<file path="config.mk">
export PLATFORM = asap7
export DESIGN_NAME = zbuf_port_sched
export DESIGN_NICKNAME = d
export VERILOG_FILES = /design/src/rtl/zbuf_port_sched.sv
export SDC_FILE = /design/constraint.sdc
export NUM_CORES = 1
export LEC_CHECK = 0
export ABC_AREA = 1
export BUFFER_PORTS_ARGS = -buffer_cell BUFx2_ASAP7_75t_R
export CAP_MARGIN = 5
export CORE_AREA = 1 1 14 14.2
export CORNER = BC
export CTS_CLUSTER_SIZE = 30
export DETAILED_ROUTE_END_ITERATION = 16
export DIE_AREA = 0 0 15 15.2
export SLEW_MARGIN = 20
export SYNTH_ARGS = -nofsm -noshare
export SYNTH_HDL_FRONTEND = slang
export SYNTH_SLANG_ARGS = --single-unit
</file>
<file path="constraint.sdc">
# times in ps, capacitances in fF
create_clock -name clk_zsched -period 190 [get_ports clk_zsched]
set_input_delay 0 -clock clk_zsched [delete_from_list [all_inputs] [get_ports clk_zsched]]
set_output_delay 0 -clock clk_zsched [all_outputs]
set_load 1 [all_outputs]
</file>
<file path="src/rtl/zbuf_port_sched.sv">
// Sample-buffer port scheduler: fills the single-port z buffer, then
// arbitrates full sequential read passes between fast and out consumers.
module zbuf_port_sched #(
  parameter int DEPTH = 128,
  parameter int AW    = 7,
  parameter int DW    = 26
) (
  input  logic            clk_zsched,
  input  logic            rst_zsched,
  input  logic            ld_valid,
  input  logic [DW-1:0]   ld_z1,
  input  logic [DW-1:0]   ld_z2,
  input  logic [DW-1:0]   ld_z3,
  input  logic [DW-1:0]   ld_z4,
  output logic            ld_ready,
  input  logic            ld_clear,
  output logic            buf_full,
  input  logic            fast_req,
  input  logic            out_req,
  output logic            fast_done,
  output logic            out_done,
  output logic            mem_en,
  output logic            mem_we,
  output logic [AW-1:0]   mem_addr,
  output logic [4*DW-1:0] mem_wdata,
  input  logic [4*DW-1:0] mem_rdata,
  output logic            rd_valid,
  output logic            rd_owner,
  output logic            rd_last,
  output logic [DW-1:0]   rd_z1,
  output logic [DW-1:0]   rd_z2,
  output logic [DW-1:0]   rd_z3,
  output logic [DW-1:0]   rd_z4
);

  localparam logic [1:0] S_FILL  = 2'd0;
  localparam logic [1:0] S_READY = 2'd1;
  localparam logic [1:0] S_PASS  = 2'd2;

  localparam logic [AW:0] LAST = (AW+1)'(DEPTH - 1);
  localparam logic [AW:0] FULL = (AW+1)'(DEPTH);

  logic [1:0]  state;
  logic [AW:0] count;
  logic [AW:0] idx;
  logic        fast_pend;
  logic        out_pend;
  logic        clr_pend;
  logic        last_owner;
  logic        cur_owner;

  logic is_fill;
  logic is_ready;
  logic is_pass;
  logic acc;
  logic last_issue;
  logic clr;
  logic do_clr;
  logic grant_out;
  logic grant_fast;

  // Handshake, arbitration and RAM port drive
  always_comb begin
    is_fill    = (state == S_FILL);
    is_ready   = (state == S_READY);
    is_pass    = (state == S_PASS);
    ld_ready   = is_fill && (count < FULL);
    acc        = ld_valid && ld_ready;
    last_issue = is_pass && (idx == LAST);
    clr        = ld_clear || clr_pend;
    do_clr     = clr && (!is_pass || last_issue);
    grant_out  = out_pend && (!fast_pend || !last_owner);
    grant_fast = fast_pend && !grant_out;
    mem_en     = acc || is_pass;
    mem_we     = acc;
    mem_addr   = is_pass ? idx[AW-1:0] : count[AW-1:0];
    mem_wdata  = {ld_z1, ld_z2, ld_z3, ld_z4};
    rd_z1      = mem_rdata[4*DW-1:3*DW];
    rd_z2      = mem_rdata[3*DW-1:2*DW];
    rd_z3      = mem_rdata[2*DW-1:DW];
    rd_z4      = mem_rdata[DW-1:0];
    fast_done  = rd_valid && rd_last && !rd_owner;
    out_done   = rd_valid && rd_last && rd_owner;
  end

  // Fill counter, pending flags and FILL/READY/PASS sequencing
  always_ff @(posedge clk_zsched) begin
    if (rst_zsched) begin
      state      <= S_FILL;
      count      <= '0;
      idx        <= '0;
      fast_pend  <= 1'b0;
      out_pend   <= 1'b0;
      clr_pend   <= 1'b0;
      last_owner <= 1'b1;
      cur_owner  <= 1'b0;
      buf_full   <= 1'b0;
    end else if (do_clr) begin
      state      <= S_FILL;
      count      <= '0;
      idx        <= idx + 1'b1;
      fast_pend  <= 1'b0;
      out_pend   <= 1'b0;
      clr_pend   <= 1'b0;
      buf_full   <= 1'b0;
    end else begin
      fast_pend <= fast_pend || fast_req;
      out_pend  <= out_pend || out_req;
      clr_pend  <= clr_pend || ld_clear;
      case (state)
        S_FILL: begin
          if (acc) begin
            count <= count + 1'b1;
            if (count == LAST) begin
              buf_full <= 1'b1;
              state    <= S_READY;
            end
          end
        end
        S_READY: begin
          if (grant_fast || grant_out) begin
            state      <= S_PASS;
            idx        <= '0;
            cur_owner  <= grant_out;
            last_owner <= grant_out;
            if (grant_out) out_pend <= 1'b0;
            else fast_pend <= 1'b0;
          end
        end
        S_PASS: begin
          idx <= idx + 1'b1;
          if (last_issue) state <= S_READY;
        end
        default: state <= S_FILL;
      endcase
    end
  end

  // Read-return tag stage, one cycle behind the issued address
  always_ff @(posedge clk_zsched) begin
    if (rst_zsched) begin
      rd_valid <= 1'b0;
      rd_owner <= 1'b0;
      rd_last  <= 1'b0;
    end else begin
      rd_valid <= is_pass;
      rd_owner <= is_pass && cur_owner;
      rd_last  <= last_issue;
    end
  end

  logic unused_ready;
  assign unused_ready = is_ready;

endmodule

</file>
Word-level counts from Yosys, hierarchy flattened

Cells that the tools add are included.
W data, S select, Z words.

Multiplexer cells: 15
Equal/unequal tests: 9
Reductions and logical operators: 30
Magnitude comparators: 1
Bitwise logic cells: 1
Add/subtract/negate cells: 2

Operators by type and width:

| operator              | count |
|---|---|
| $add A8 B1 Y8 const B | 2 |
| $eq A8 B7 Y1 const B  | 2 |
| $mux W8               | 2 |
| $pmux W8 S2           | 1 |
| $logic_and A1 B1 Y1   | 10 |
| $lt A8 B8 Y1 const B  | 1 |
| $mux W2               | 4 |
| $logic_or A1 B1 Y1    | 7 |
| $mux W7               | 1 |
| $mux W1               | 6 |
| $ne A2 B1 Y1 const B  | 3 |
| $pmux W2 S3           | 1 |
| $reduce_and A3 Y1     | 2 |
| $logic_not A1 Y1      | 5 |
| $reduce_and A2 Y1     | 2 |
| $reduce_and A4 Y1     | 1 |
| $ne A3 B1 Y1 const B  | 1 |
| $reduce_bool A3 Y1    | 1 |
| $eq A2 B1 Y1 const B  | 1 |
| $eq A2 B2 Y1 const B  | 1 |
| $logic_not A2 Y1      | 1 |
| $ne A2 B2 Y1 const B  | 1 |
| $reduce_or A2 Y1      | 1 |
| $not A1 Y1            | 1 |

Input bits: 214
Logic and storage cells: 70
Output and inout bits: 224
Register bits: 27

Longest topological paths before layout

Gate-level depths: netlist of the first run.

Depth after elaboration: 9
Gate-level depth with buffers: 8

Worst setup path after synthesis of the first run

Ideal clock, no wire load.

Kind: register to register
From: register idx[0]
To: register buf_full
Library setup time: 15.0 ps
Arrival: 165.0 ps
Stages on the path, launching flop included: 8
Setup slack: 9.9 ps
Period minus slack after synthesis: 180.1 ps
Required time: 175.0 ps
Path buffers: 0
Cells stage by stage: DFFHQNx1 NOR2x2 NAND2x2 OAI21x1 NAND2x2 NAND2x2 INVx4 OA21x2

Cells in the longest elaborated chain, start to end: 5

Ends and longest elaborated chain:

| what                       | RTL line | text |
|---|---|---|
| start, declared            | 45       | `logic [AW:0] idx;` |
| start signal, assigned     | 101      | `idx <= idx + 1'b1;` |
| start signal, assigned     | 131      | `idx <= idx + 1'b1;` |
| $eq A8 B7 Y1               | 69       | `last_issue = is_pass && (idx == LAST);` |
| $logic_and A1 B1 Y1        | 69       |  |
| $logic_or A1 B1 Y1         | 71       | `do_clr = clr && (!is_pass \|\| last_issue);` |
| $logic_and A1 B1 Y1        | 71       |  |
| $reduce_or A2 Y1 (no line) | --       |  |
| end signal, assigned       | 97       | `buf_full <= 1'b0;` |
| end signal, assigned       | 105      | `buf_full <= 1'b0;` |
| end signal, assigned       | 115      | `buf_full <= 1'b1;` |
| end, declared              | 17       | `output logic buf_full,` |

Every way passes these cells.
A chain may end at the register's enable or synchronous reset.

Worst setup path after layout of the first run

From: register state[1]
To: register idx[4]

Cells in the longest elaborated chain, start to end: 6
Elaborated cells between the ends (all ways): 11

Ends and longest elaborated chain:

| what                                                         | RTL line | text |
|---|---|---|
| start, declared                                              | 43       | `logic [1:0] state;` |
| start signal, assigned                                       | 89       | `state <= S_FILL;` |
| start signal, assigned                                       | 99       | `state <= S_FILL;` |
| start signal, assigned                                       | 116      | `state <= S_READY;` |
| $eq A2 B2 Y1                                                 | 66, 110  |  |
| $logic_not A1 Y1 or $logic_and A1 B1 Y1 (tied branches)      | 71, 69   |  |
| $logic_or A1 B1 Y1                                           | 71       |  |
| $logic_and A1 B1 Y1                                          | 71       |  |
| $ne A3 B1 Y1 (no line) or $reduce_bool A3 Y1 (tied branches) | --       |  |
| $reduce_and A2 Y1 (no line)                                  | --       |  |

Several ways; a longest one is shown, not always the timed one.

==> results of run 1 <==
-- flip-flops by register name, summed over array words and instances (netlist names) --
signal and count:
state 2, buf_full 1, idx 8, cur_owner 1, rd_valid 1, rd_owner 1
last_owner 1, clr_pend 1, out_pend 1, fast_pend 1, count 8, rd_last 1
-- synthesized netlist by cell type (all sizes together) --
master / n
NOR3: 5
OR3: 1
OAI21: 13
XOR2: 3
AOI21: 11
NOR2: 21
AOI211: 3
OA21: 6
AND4: 3
AO21: 13
DFFHQN: 27
BUF: 212
NAND3: 1
AO221: 1
OR4: 1
INV: 35
AND2: 8
NAND2: 17
AND3: 16
-- worst paths after layout --
check / cells after the start / slack [ps] / from / end
max: 7 / 11 / state[1]$_SDFFE_PP0P_ / idx[4]$_SDFFE_PP0P_
min: 5 / -0.4 / rst_zsched / idx[0]$_SDFFE_PP0P_
max reg2reg: 7 / 11 / state[1]$_SDFFE_PP0P_ / idx[4]$_SDFFE_PP0P_
min reg2reg: 3 / 45 / cur_owner$_SDFFE_PP0P_ / cur_owner$_SDFFE_PP0P_
-- layout make-up --
class                      instances  area [µm²]
clock buffer                       4       0.379
fill                             710         139
inverter                          35        1.59
multi-input combinational        123        13.2
sequential                        27        7.87
tap                               96        2.80
timing repair buffer              41        3.16
-- repair_timing --
item                                   4_1_cts  5_1_grt
setup buffers                                0        0
endpoints found under the hold margin       13        0
hold buffers                                12        0
-- tightest hold or removal path, cell delays in order --
cell and delay (ps):
BUFx2 10, BUFx2 12, BUFx2 15, AO21x1 12, AOI21x1 5
-- where the power goes --
group	internal [mW]	switching (mW)
sequential	0.216	0.00325
clock	0.0450	0.0645
combinational	0.0190	0.0251
total	0.280	0.0929
-- cell families (layout without fill, tap and decap cells) --
kind of cell / after synthesis / in the layout
flip-flops: 27 / 27
XOR/XNOR: 3 / 3
AND/OR/NAND/NOR: 73 / 73
buffers and inverters: 247 / 80
AO/OA/AOI/OAI: 47 / 47
-- routing by layer --
layer  global-route usage  part of all wire  wire (µm)
M2                 0.0532              0.26        181
M5                 0.0321              0.19        134
M4                 0.0127              0.10         69
M7                0.00405             0.012          8
M6                 0.0327             0.078         54
M3                 0.0556              0.35        240
-- through the flow --
step	cells	area [µm²]	total power [mW]	hold WS (ps)	worst slack, ps
final	326	29.0	0.373	-0.364	10.6
after global routing	326	29.0	0.383	0.0231	1.02
after CTS	326	29.0	0.376	0.0207	10.0
after detailed placement	310	27.7	0.267	0.0207	8.55
after global placement	310	27.7	0.267	0.0207	11.5
after floorplan	397	38.2	0.363	4.13	9.93
==> impl_metrics.env, run 1 <==
export IMPL_outcome="finished with violations"
export IMPL_violations="hold timing"
export IMPL_clockRootBuffer="BUFx4"
export IMPL_fp_dieW_um=15
export IMPL_maxCapViolCount=0
export IMPL_ys_warn_count=1
export IMPL_areaGrowthSynthToFinish_pct=-24.1
export IMPL_grt_pass1_vias=2034
export IMPL_clockBufferDepth=2
export IMPL_cp_end_kind="flip-flop"
export IMPL_synth_xor_area_share=0.0126
export IMPL_crit_chain="INVx1 > BUFx3 > NOR2x2 > NAND2x1 > AOI21x1 > OAI21x1 > AOI21x1"
export IMPL_skew_ps=1.93
export IMPL_synth_comb_area_leader="buffers and inverters"
export IMPL_netlist_top_cells_area="BUFx2 40%, DFFHQNx1 21%, OAI21x1 4.0%"
export IMPL_cp_max_fo=10
export IMPL_whs_ps=-0.364
export IMPL_ys_ff_latch=27
export IMPL_fmax_ghz=5.57
export IMPL_cts_resized=0
export IMPL_slew_headroom=0.796
export IMPL_peakVddDrop_mv=4.05
export IMPL_cts_num_sinks=27
export IMPL_setup_tns_final_ps=0
export IMPL_layout_common_cells="34 x BUFx2, 33 x INVx1, 27 x DFFHQNx1, 16 x AND3x1, 16 x NOR2x1"
export IMPL_min_period_ps=179
export IMPL_start_util=0.227
export IMPL_port_buffers=21
export IMPL_die_h_um=15.2
export IMPL_grt_max_degree=15
export IMPL_syn_area_um2=38.2
export IMPL_slew_violations=0
export IMPL_clkSlewWorstSetupHoldPaths_ps=21
export IMPL_yosysUniqueCellTypes=27
export IMPL_first_pass_iters=3
export IMPL_hp_class="input port to flip-flop"
export IMPL_wl_per_cell_um=2.11
export IMPL_gp_congestion=0.531
export IMPL_die_area_um2=228
export IMPL_drive_above_1_share=0.322
export IMPL_io_pins=438
export IMPL_wirelength_um=688
export IMPL_core_area_um2=168
export IMPL_startpoint_type="flip-flop"
export IMPL_path_class="flip-flop to flip-flop"
export IMPL_critPathTopFamily="compound AO/OA/AOI/OAI gates"
export IMPL_vias=2060
export IMPL_avgSynthCellArea_um2=0.0962
export IMPL_crit_buf_inv=2
export IMPL_final_util=0.172
export IMPL_grt_pass1_wl_um=1010
export IMPL_cts_max_level=1
export IMPL_fin_nets=445
export IMPL_power_leakage_nw=17.2
export IMPL_hold_viol=1
export IMPL_mostFrequentLayoutCell="BUFx2"
export IMPL_synth_top_area_share=0.399
export IMPL_grt_total_usage=0.0348
export IMPL_fin_crit_sh=0.944
export IMPL_rows=48
export IMPL_crit_path_frequent_cell="AOI21x1"
export IMPL_rsz0062_at_grt="false"
export IMPL_synth_compound_area_frac=0.137
export IMPL_slowest_stage="DFFHQNx1"
export IMPL_viasPerCell=6.32
export IMPL_synthAdderAreaFrac=0
export IMPL_worstPathArrival_ps=210
export IMPL_insertedDiodeCount=0
export IMPL_drt_iter0_drc=52
export IMPL_yosys_area_share_simple=0.195
export IMPL_dpl_hpwl_um=549
export IMPL_yosysTopAreaCell="BUFx2"
export IMPL_cts_tree="built"
export IMPL_syn_num_nets=611
export IMPL_tightest_slew_ps=65.2
export IMPL_grt_overflow_total=0
export IMPL_ant_nets=0
export IMPL_powerDensity_nw_per_um2=12900
export IMPL_numCtsBuffers=3
export IMPL_synth_seq_area_share=0.206
export IMPL_clock_latency_ps=41
export IMPL_critical_path_required_ps=221
export IMPL_drc=0
export IMPL_syn_inst=397
export IMPL_setup_viol=0
export IMPL_max_stage_delay_ps=47
Note: power is estimated with default switching activity, not from simulation.
==> run 2: changes to the inputs <==
--- a/config.mk
+++ b/config.mk
@@ -5,14 +5,15 @@
 export SDC_FILE = /design/constraint.sdc
 export NUM_CORES = 1
 export LEC_CHECK = 0
-export ABC_AREA = 1
 export BUFFER_PORTS_ARGS = -buffer_cell BUFx2_ASAP7_75t_R
 export CAP_MARGIN = 5
-export CORE_AREA = 1 1 14 14.2
+export CORE_AREA = 1 1 14.1 14.3
 export CORNER = BC
 export CTS_CLUSTER_SIZE = 30
 export DETAILED_ROUTE_END_ITERATION = 16
-export DIE_AREA = 0 0 15 15.2
+export DIE_AREA = 0 0 15.1 15.3
+export PLACE_DENSITY = 0.6
+export SKIP_CTS_REPAIR_TIMING = 1
 export SLEW_MARGIN = 20
 export SYNTH_ARGS = -nofsm -noshare
 export SYNTH_HDL_FRONTEND = slang
==> run 2 against run 1 <==
The flow now finishes without violations. Critical path depth decreased by 1. Hold slack gained 0.38 ps. Synthesized cell count decreased by 7.6%. Cell area decreased by 9.0%. Routed wire length fell by 3.5%. Register-to-register slack better by 3 ps. Die area grew 1.3%. Sequential power hardly changed. Critical endpoint is now mem_addr[0].
==> impl_metrics.env, run 2 <==
export IMPL_outcome="finished clean"
export IMPL_avgSynthCellArea_um2=0.0973
export IMPL_ys_ff_latch=27
export IMPL_slew_headroom=0.850
export IMPL_layoutNonFillerInstCount=295
export IMPL_hold_viol=0
export IMPL_rsz0062_at_grt="false"
export IMPL_clkSlewWorstSetupHoldPaths_ps=21
export IMPL_wirelength_um=664
export IMPL_first_pass_iters=2
export IMPL_powerDensity_nw_per_um2=14000
export IMPL_cp_max_fo=4
export IMPL_dpl_hpwl_um=524
export IMPL_fin_crit_sh=0.963
export IMPL_viasPerCell=6.53
export IMPL_clockBufferDepth=2
export IMPL_synth_seq_area_share=0.221
export IMPL_vias=1927
export IMPL_yosysTopAreaCell="BUFx2"
export IMPL_worstPathArrival_ps=183
export IMPL_netlist_top_cells_area="BUFx2 43%, DFFHQNx1 22%, OA21x2 3.7%"
export IMPL_synth_async_reset_ratio=0
export IMPL_startpoint_type="flip-flop"
export IMPL_ant_nets=0
export IMPL_fp_dieW_um=15.1
export IMPL_stdcell_area_um2=26.4
export IMPL_power_total_uw=370
export IMPL_die_h_um=15.3
export IMPL_layout_common_cells="30 x BUFx2, 27 x DFFHQNx1, 22 x INVx1, 13 x OA21x2, 13 x BUFx3"
export IMPL_start_util=0.211
export IMPL_ff2ff_path_depth=6
export IMPL_areaGrowthSynthToFinish_pct=-26.1
export IMPL_insertedDiodeCount=0
export IMPL_fmax_ghz=5.47
export IMPL_grt_total_usage=0.0322
export IMPL_maxCapViolCount=0
export IMPL_cp_end_kind="output pin"
export IMPL_drt_iter0_drc=7
export IMPL_drc=0
export IMPL_gp_congestion=0.537
export IMPL_place_ws_ps=10.7
export IMPL_cts_max_level=1
export IMPL_synthFlopType="DFFHQNx1"
export IMPL_syn_inst=367
export IMPL_core_area_um2=169
export IMPL_critical_path_required_ps=190
export IMPL_hp_class="input port to output pin"
export IMPL_wl_per_cell_um=2.25
export IMPL_yosysMostFrequentCell="BUFx2"
export IMPL_grt_pass1_vias=1710
export IMPL_drt_m2_wl_um=188
export IMPL_ys_warn_count=1
export IMPL_clockRootBuffer="BUFx4"
export IMPL_drive_above_1_share=0.447
export IMPL_grt_pass1_wl_um=928
export IMPL_die_area_um2=231
export IMPL_slew_violations=0
export IMPL_clock_latency_ps=41
export IMPL_synth_top_area_share=0.431
export IMPL_syn_area_um2=35.7
export IMPL_finalWorstSetupSlack_ps=7.03
export IMPL_grt_max_degree=15
export IMPL_syn_num_nets=581
export IMPL_cts_num_sinks=27
export IMPL_skew_ps=2.32
export IMPL_rows=48
export IMPL_min_period_ps=183
export IMPL_synth_top_cells_by_count="211 x BUFx2, 27 x DFFHQNx1, 22 x INVx1, 13 x OA21x2, 12 x NAND2x1"
export IMPL_dpl_cell_count=283
export IMPL_tightest_slew_ps=48.1
export IMPL_cts_tree="built"
export IMPL_setup_viol=0
export IMPL_top_regs="count: 8 flops, idx: 8 flops, state: 2 flops"
export IMPL_grt_overflow_total=0
export IMPL_wl_m4_um=85
export IMPL_peakVddDrop_mv=4.23
export IMPL_fin_nets=414
export IMPL_yosysUniqueCellTypes=31
export IMPL_setup_tns_final_ps=0
export IMPL_mostFrequentLayoutCell="BUFx2"
export IMPL_power_leakage_nw=16.9
export IMPL_whs_path_depth=0
export IMPL_port_buffers=21
export IMPL_placed_cell_area_um2=25.3
export IMPL_fill_cells=695
export IMPL_path_class="flip-flop to output pin"
export IMPL_numCtsBuffers=3
export IMPL_io_pins=438
export IMPL_route_m3_wl_um=210
run 2: changes by cell type after synthesis, moves of 6 or more:
cell | before | now
OA21x2 | 6 | 13
OA211x2 | 0 | 6
AND3x1 | 16 | 9
INVx1 | 33 | 22
OR3x1 | 1 | 9
NOR2x1 | 16 | 4
OAI21x1 | 13 | 5
run 2: final cells by class:
cell class	count	area (µm²)	share of cell area
Clock buffer	4	0.379	0.0144
Inverter	22	0.962	0.0365
Multi-Input combinational cell	103	10.9	0.415
Sequential cell	27	7.87	0.299
Tap cell	96	2.80	0.106
Timing Repair Buffer	43	3.40	0.129
run 2: worst paths after layout:
path,from,end,slack (ps)
setup reg to reg,idx[4]$_SDFFE_PP0P_,count[2]$_SDFFE_PP0P_,13
setup / recovery,state[1]$_SDFFE_PP0P_,mem_addr[0],7
hold / removal,ld_z3[3],mem_wdata[29],0.02
hold reg to reg,cur_owner$_SDFFE_PP0P_,rd_owner$_SDFF_PP0_,39
run 2: kinds of logic (layout without fill, tap and decap cells):
family	count (synthesis)	count (layout)	synth area share
and+or+nand+nor	56	56	0.157
AOI/OAI and AO/OA	44	44	0.136
DFF	27	27	0.221
xor gates and xnor gates	3	3	0.0135
buffers and inverters	237	69	0.473
run 2: critical path: stages (launching register included):
cell	delay, ps
DFFHQNx1	47
INVx1	18
BUFx3	19
AND2x2	19
NAND2x1	9
OA21x2	17
BUFx2	13
run 2: per-stage QoR:
step / hold slack (ps) / utilization
final: 0.0207 / 0.156
after global routing: 0.0231 / 0.156
after CTS: -24.1 / 0.152
after detailed placement: 0.0207 / 0.150
after global placement: 0.0207 / 0.150
after floorplan: 10.6 / -
run 2: metal layers:
layer / up-vias / GRT usage
M1: 618 / -
M3: 114 / 0.0456
M5: 108 / 0.0299
M4: 298 / 0.0144
M2: 787 / 0.0542
M7: - / 0
M6: 2 / 0.0325
run 2: report_power, final:
group,internal (mW),switching [mW]
logic,0.0199,0.0224
clock network,0.0450,0.0638
registers,0.216,0.00226
==> run 3: changes to the inputs <==
--- a/config.mk
+++ b/config.mk
@@ -12,7 +12,9 @@
 export CTS_CLUSTER_SIZE = 30
 export DETAILED_ROUTE_END_ITERATION = 16
 export DIE_AREA = 0 0 15.1 15.3
-export PLACE_DENSITY = 0.6
+export GPL_TIMING_DRIVEN = 0
+export PLACE_DENSITY = 0.71
+export REMOVE_ABC_BUFFERS = 1
 export SKIP_CTS_REPAIR_TIMING = 1
 export SLEW_MARGIN = 20
 export SYNTH_ARGS = -nofsm -noshare
==> run 3 against run 2 <==
The flow now finishes with violations (setup timing). Die area did not move. Sequential power barely moved. Cell count increased by 1.4%. First-iteration DRC count increased to 22 times the previous value. Clock skew increased by 0.070 ps. Cell area grew 1.8%. Hold slack about the same. Clock power increased by 4%. Power grew 2.8%. Global-route usage is 21 points higher. Largest power group unchanged.
==> impl_metrics.env, run 3 (synthesis results as in run 2) <==
export IMPL_outcome="finished with violations"
export IMPL_violations="setup timing"
export IMPL_start_util=0.211
export IMPL_core_area_um2=169
export IMPL_drc=0
export IMPL_rsz0062_at_grt="true"
export IMPL_fp_dieW_um=15.1
export IMPL_dpl_cell_count=269
export IMPL_fin_nets=418
export IMPL_maxCapViolCount=0
export IMPL_wl_per_cell_um=16.0
export IMPL_top_regs="count: 8 flops, idx: 8 flops, state: 2 flops"
export IMPL_die_area_um2=231
export IMPL_setup_tns_final_ps=-1.59
export IMPL_critPathTopFamily="simple AND/OR/NAND/NOR gates"
export IMPL_worstPathArrival_ps=233
export IMPL_cp_max_fo=6
export IMPL_areaGrowthSynthToFinish_pct=-24.8
export IMPL_dpl_hpwl_um=4630
export IMPL_crit_buf_inv=1
export IMPL_place_ws_ps=-31.6
export IMPL_clkSlewWorstSetupHoldPaths_ps=22
export IMPL_vias=2639
export IMPL_cts_max_level=1
export IMPL_powerDensity_nw_per_um2=14200
export IMPL_slowest_stage="OR5x2"
export IMPL_setup_viol=2
export IMPL_fmax_ghz=5.24
export IMPL_layout_common_cells="30 x BUFx2, 24 x DFFHQNx1, 22 x INVx1, 17 x BUFx3, 13 x OA21x2"
export IMPL_die_h_um=15.3
export IMPL_startpoint_type="flip-flop"
export IMPL_power_total_uw=380
export IMPL_port_buffers=21
export IMPL_final_util=0.158
export IMPL_hp_class="input port to flip-flop"
export IMPL_min_period_ps=191
export IMPL_layoutNonFillerInstCount=299
export IMPL_numCtsBuffers=3
export IMPL_skew_ps=2.39
export IMPL_finalWorstSetupSlack_ps=-0.919
export IMPL_path_class="flip-flop to flip-flop"
export IMPL_clock_latency_ps=42
export IMPL_clockBufferDepth=2
export IMPL_gp_congestion=0.765
export IMPL_first_pass_iters=4
export IMPL_wirelength_um=4770
export IMPL_power_leakage_nw=17.3
export IMPL_io_pins=438
export IMPL_drt_m2_wl_um=204
export IMPL_grt_overflow_total=0
export IMPL_rows=48
export IMPL_fin_crit_sh=1.00
export IMPL_grt_pass1_vias=1842
export IMPL_mostFrequentLayoutCell="BUFx2"
export IMPL_max_stage_delay_ps=51
export IMPL_clockRootBuffer="BUFx4"
export IMPL_grt_total_usage=0.239
export IMPL_slew_headroom=0.846
export IMPL_route_m3_wl_um=335
export IMPL_cts_tree="built"
export IMPL_viasPerCell=8.83
export IMPL_peakVddDrop_mv=3.48
export IMPL_drive_above_1_share=0.483
export IMPL_grt_max_degree=15
export IMPL_wl_m4_um=1200
export IMPL_critical_path_required_ps=232
export IMPL_grt_pass1_wl_um=5050
export IMPL_ant_nets=0
export IMPL_hold_viol=0
export IMPL_insertedDiodeCount=0
export IMPL_tightest_slew_ps=49.1
export IMPL_r2r_slack_ps=-0.9
export IMPL_cts_num_sinks=27
export IMPL_crit_chain="OR5x2 > NOR3x2 > AO21x1 > AOI21x1 > BUFx6f > OA211x2"
export IMPL_drt_iter0_drc=152
export IMPL_cp_end_kind="flip-flop"
export IMPL_slew_violations=0
==> run 3: cell count changes in the layout (fill, tap and decap cells not counted) <==
cell	delta
AND4x1	-1
NAND2x2	+1
BUFx3	+4
AND4x2	+1
DFFHQNx2	+3
NAND2x1	-1
DFFHQNx1	-3
==> run 3: final cells by class <==
cell class | count | area, µm²
inverters | 22 | 0.962
well taps | 96 | 2.80
multi-input cells | 103 | 11.0
flip-flops and latches | 27 | 7.92
clock buffers | 4 | 0.379
fillers | 681 | 143
repair buffers | 47 | 3.75
==> run 3: worst min-delay path, cell delays in order <==
cell and delay (ps):
BUFx2 10, BUFx2 12, BUFx2 12, OA211x2 21
==> run 3: power by group <==
group,leakage [nW],total (mW),switching [mW],internal [mW]
Combinational,12.5,0.0476,0.0234,0.0241
Clock,0.272,0.113,0.0679,0.0451
Sequential,4.53,0.219,0.00291,0.217
==> run 3: per-stage QoR <==
| step | instance area [µm²] | hold WS, ps |
|---|---|---|
| after floorplan | 19.8 | -5.27 |
| after global placement | 24.1 | 0.401 |
| after detailed placement | 24.1 | 0.401 |
| after CTS | 24.5 | -25.7 |
| after global routing | 26.8 | 0.227 |
| final | 26.8 | 0.00732 |
==> run 3: final timing paths <==
kind         depth (start not counted)                    from                   end
max                                  6     idx[2]$_SDFFE_PP0P_  fast_pend$_SDFF_PP0_
min                                  4                 out_req   out_pend$_SDFF_PP0_
max reg2reg                          6     idx[2]$_SDFFE_PP0P_  fast_pend$_SDFF_PP0_
min reg2reg                          1  cur_owner$_SDFFE_PP0P_   rd_owner$_SDFF_PP0_
==> run 3: metal layers <==
metal  share of wire  up-vias  track usage
M1                 -      626            -
M2             0.043      940       0.0521
M3             0.070      356       0.0452
M4              0.25      455        0.332
M5              0.47      200        0.701
M6              0.11       62        0.262
M7             0.056        -        0.111
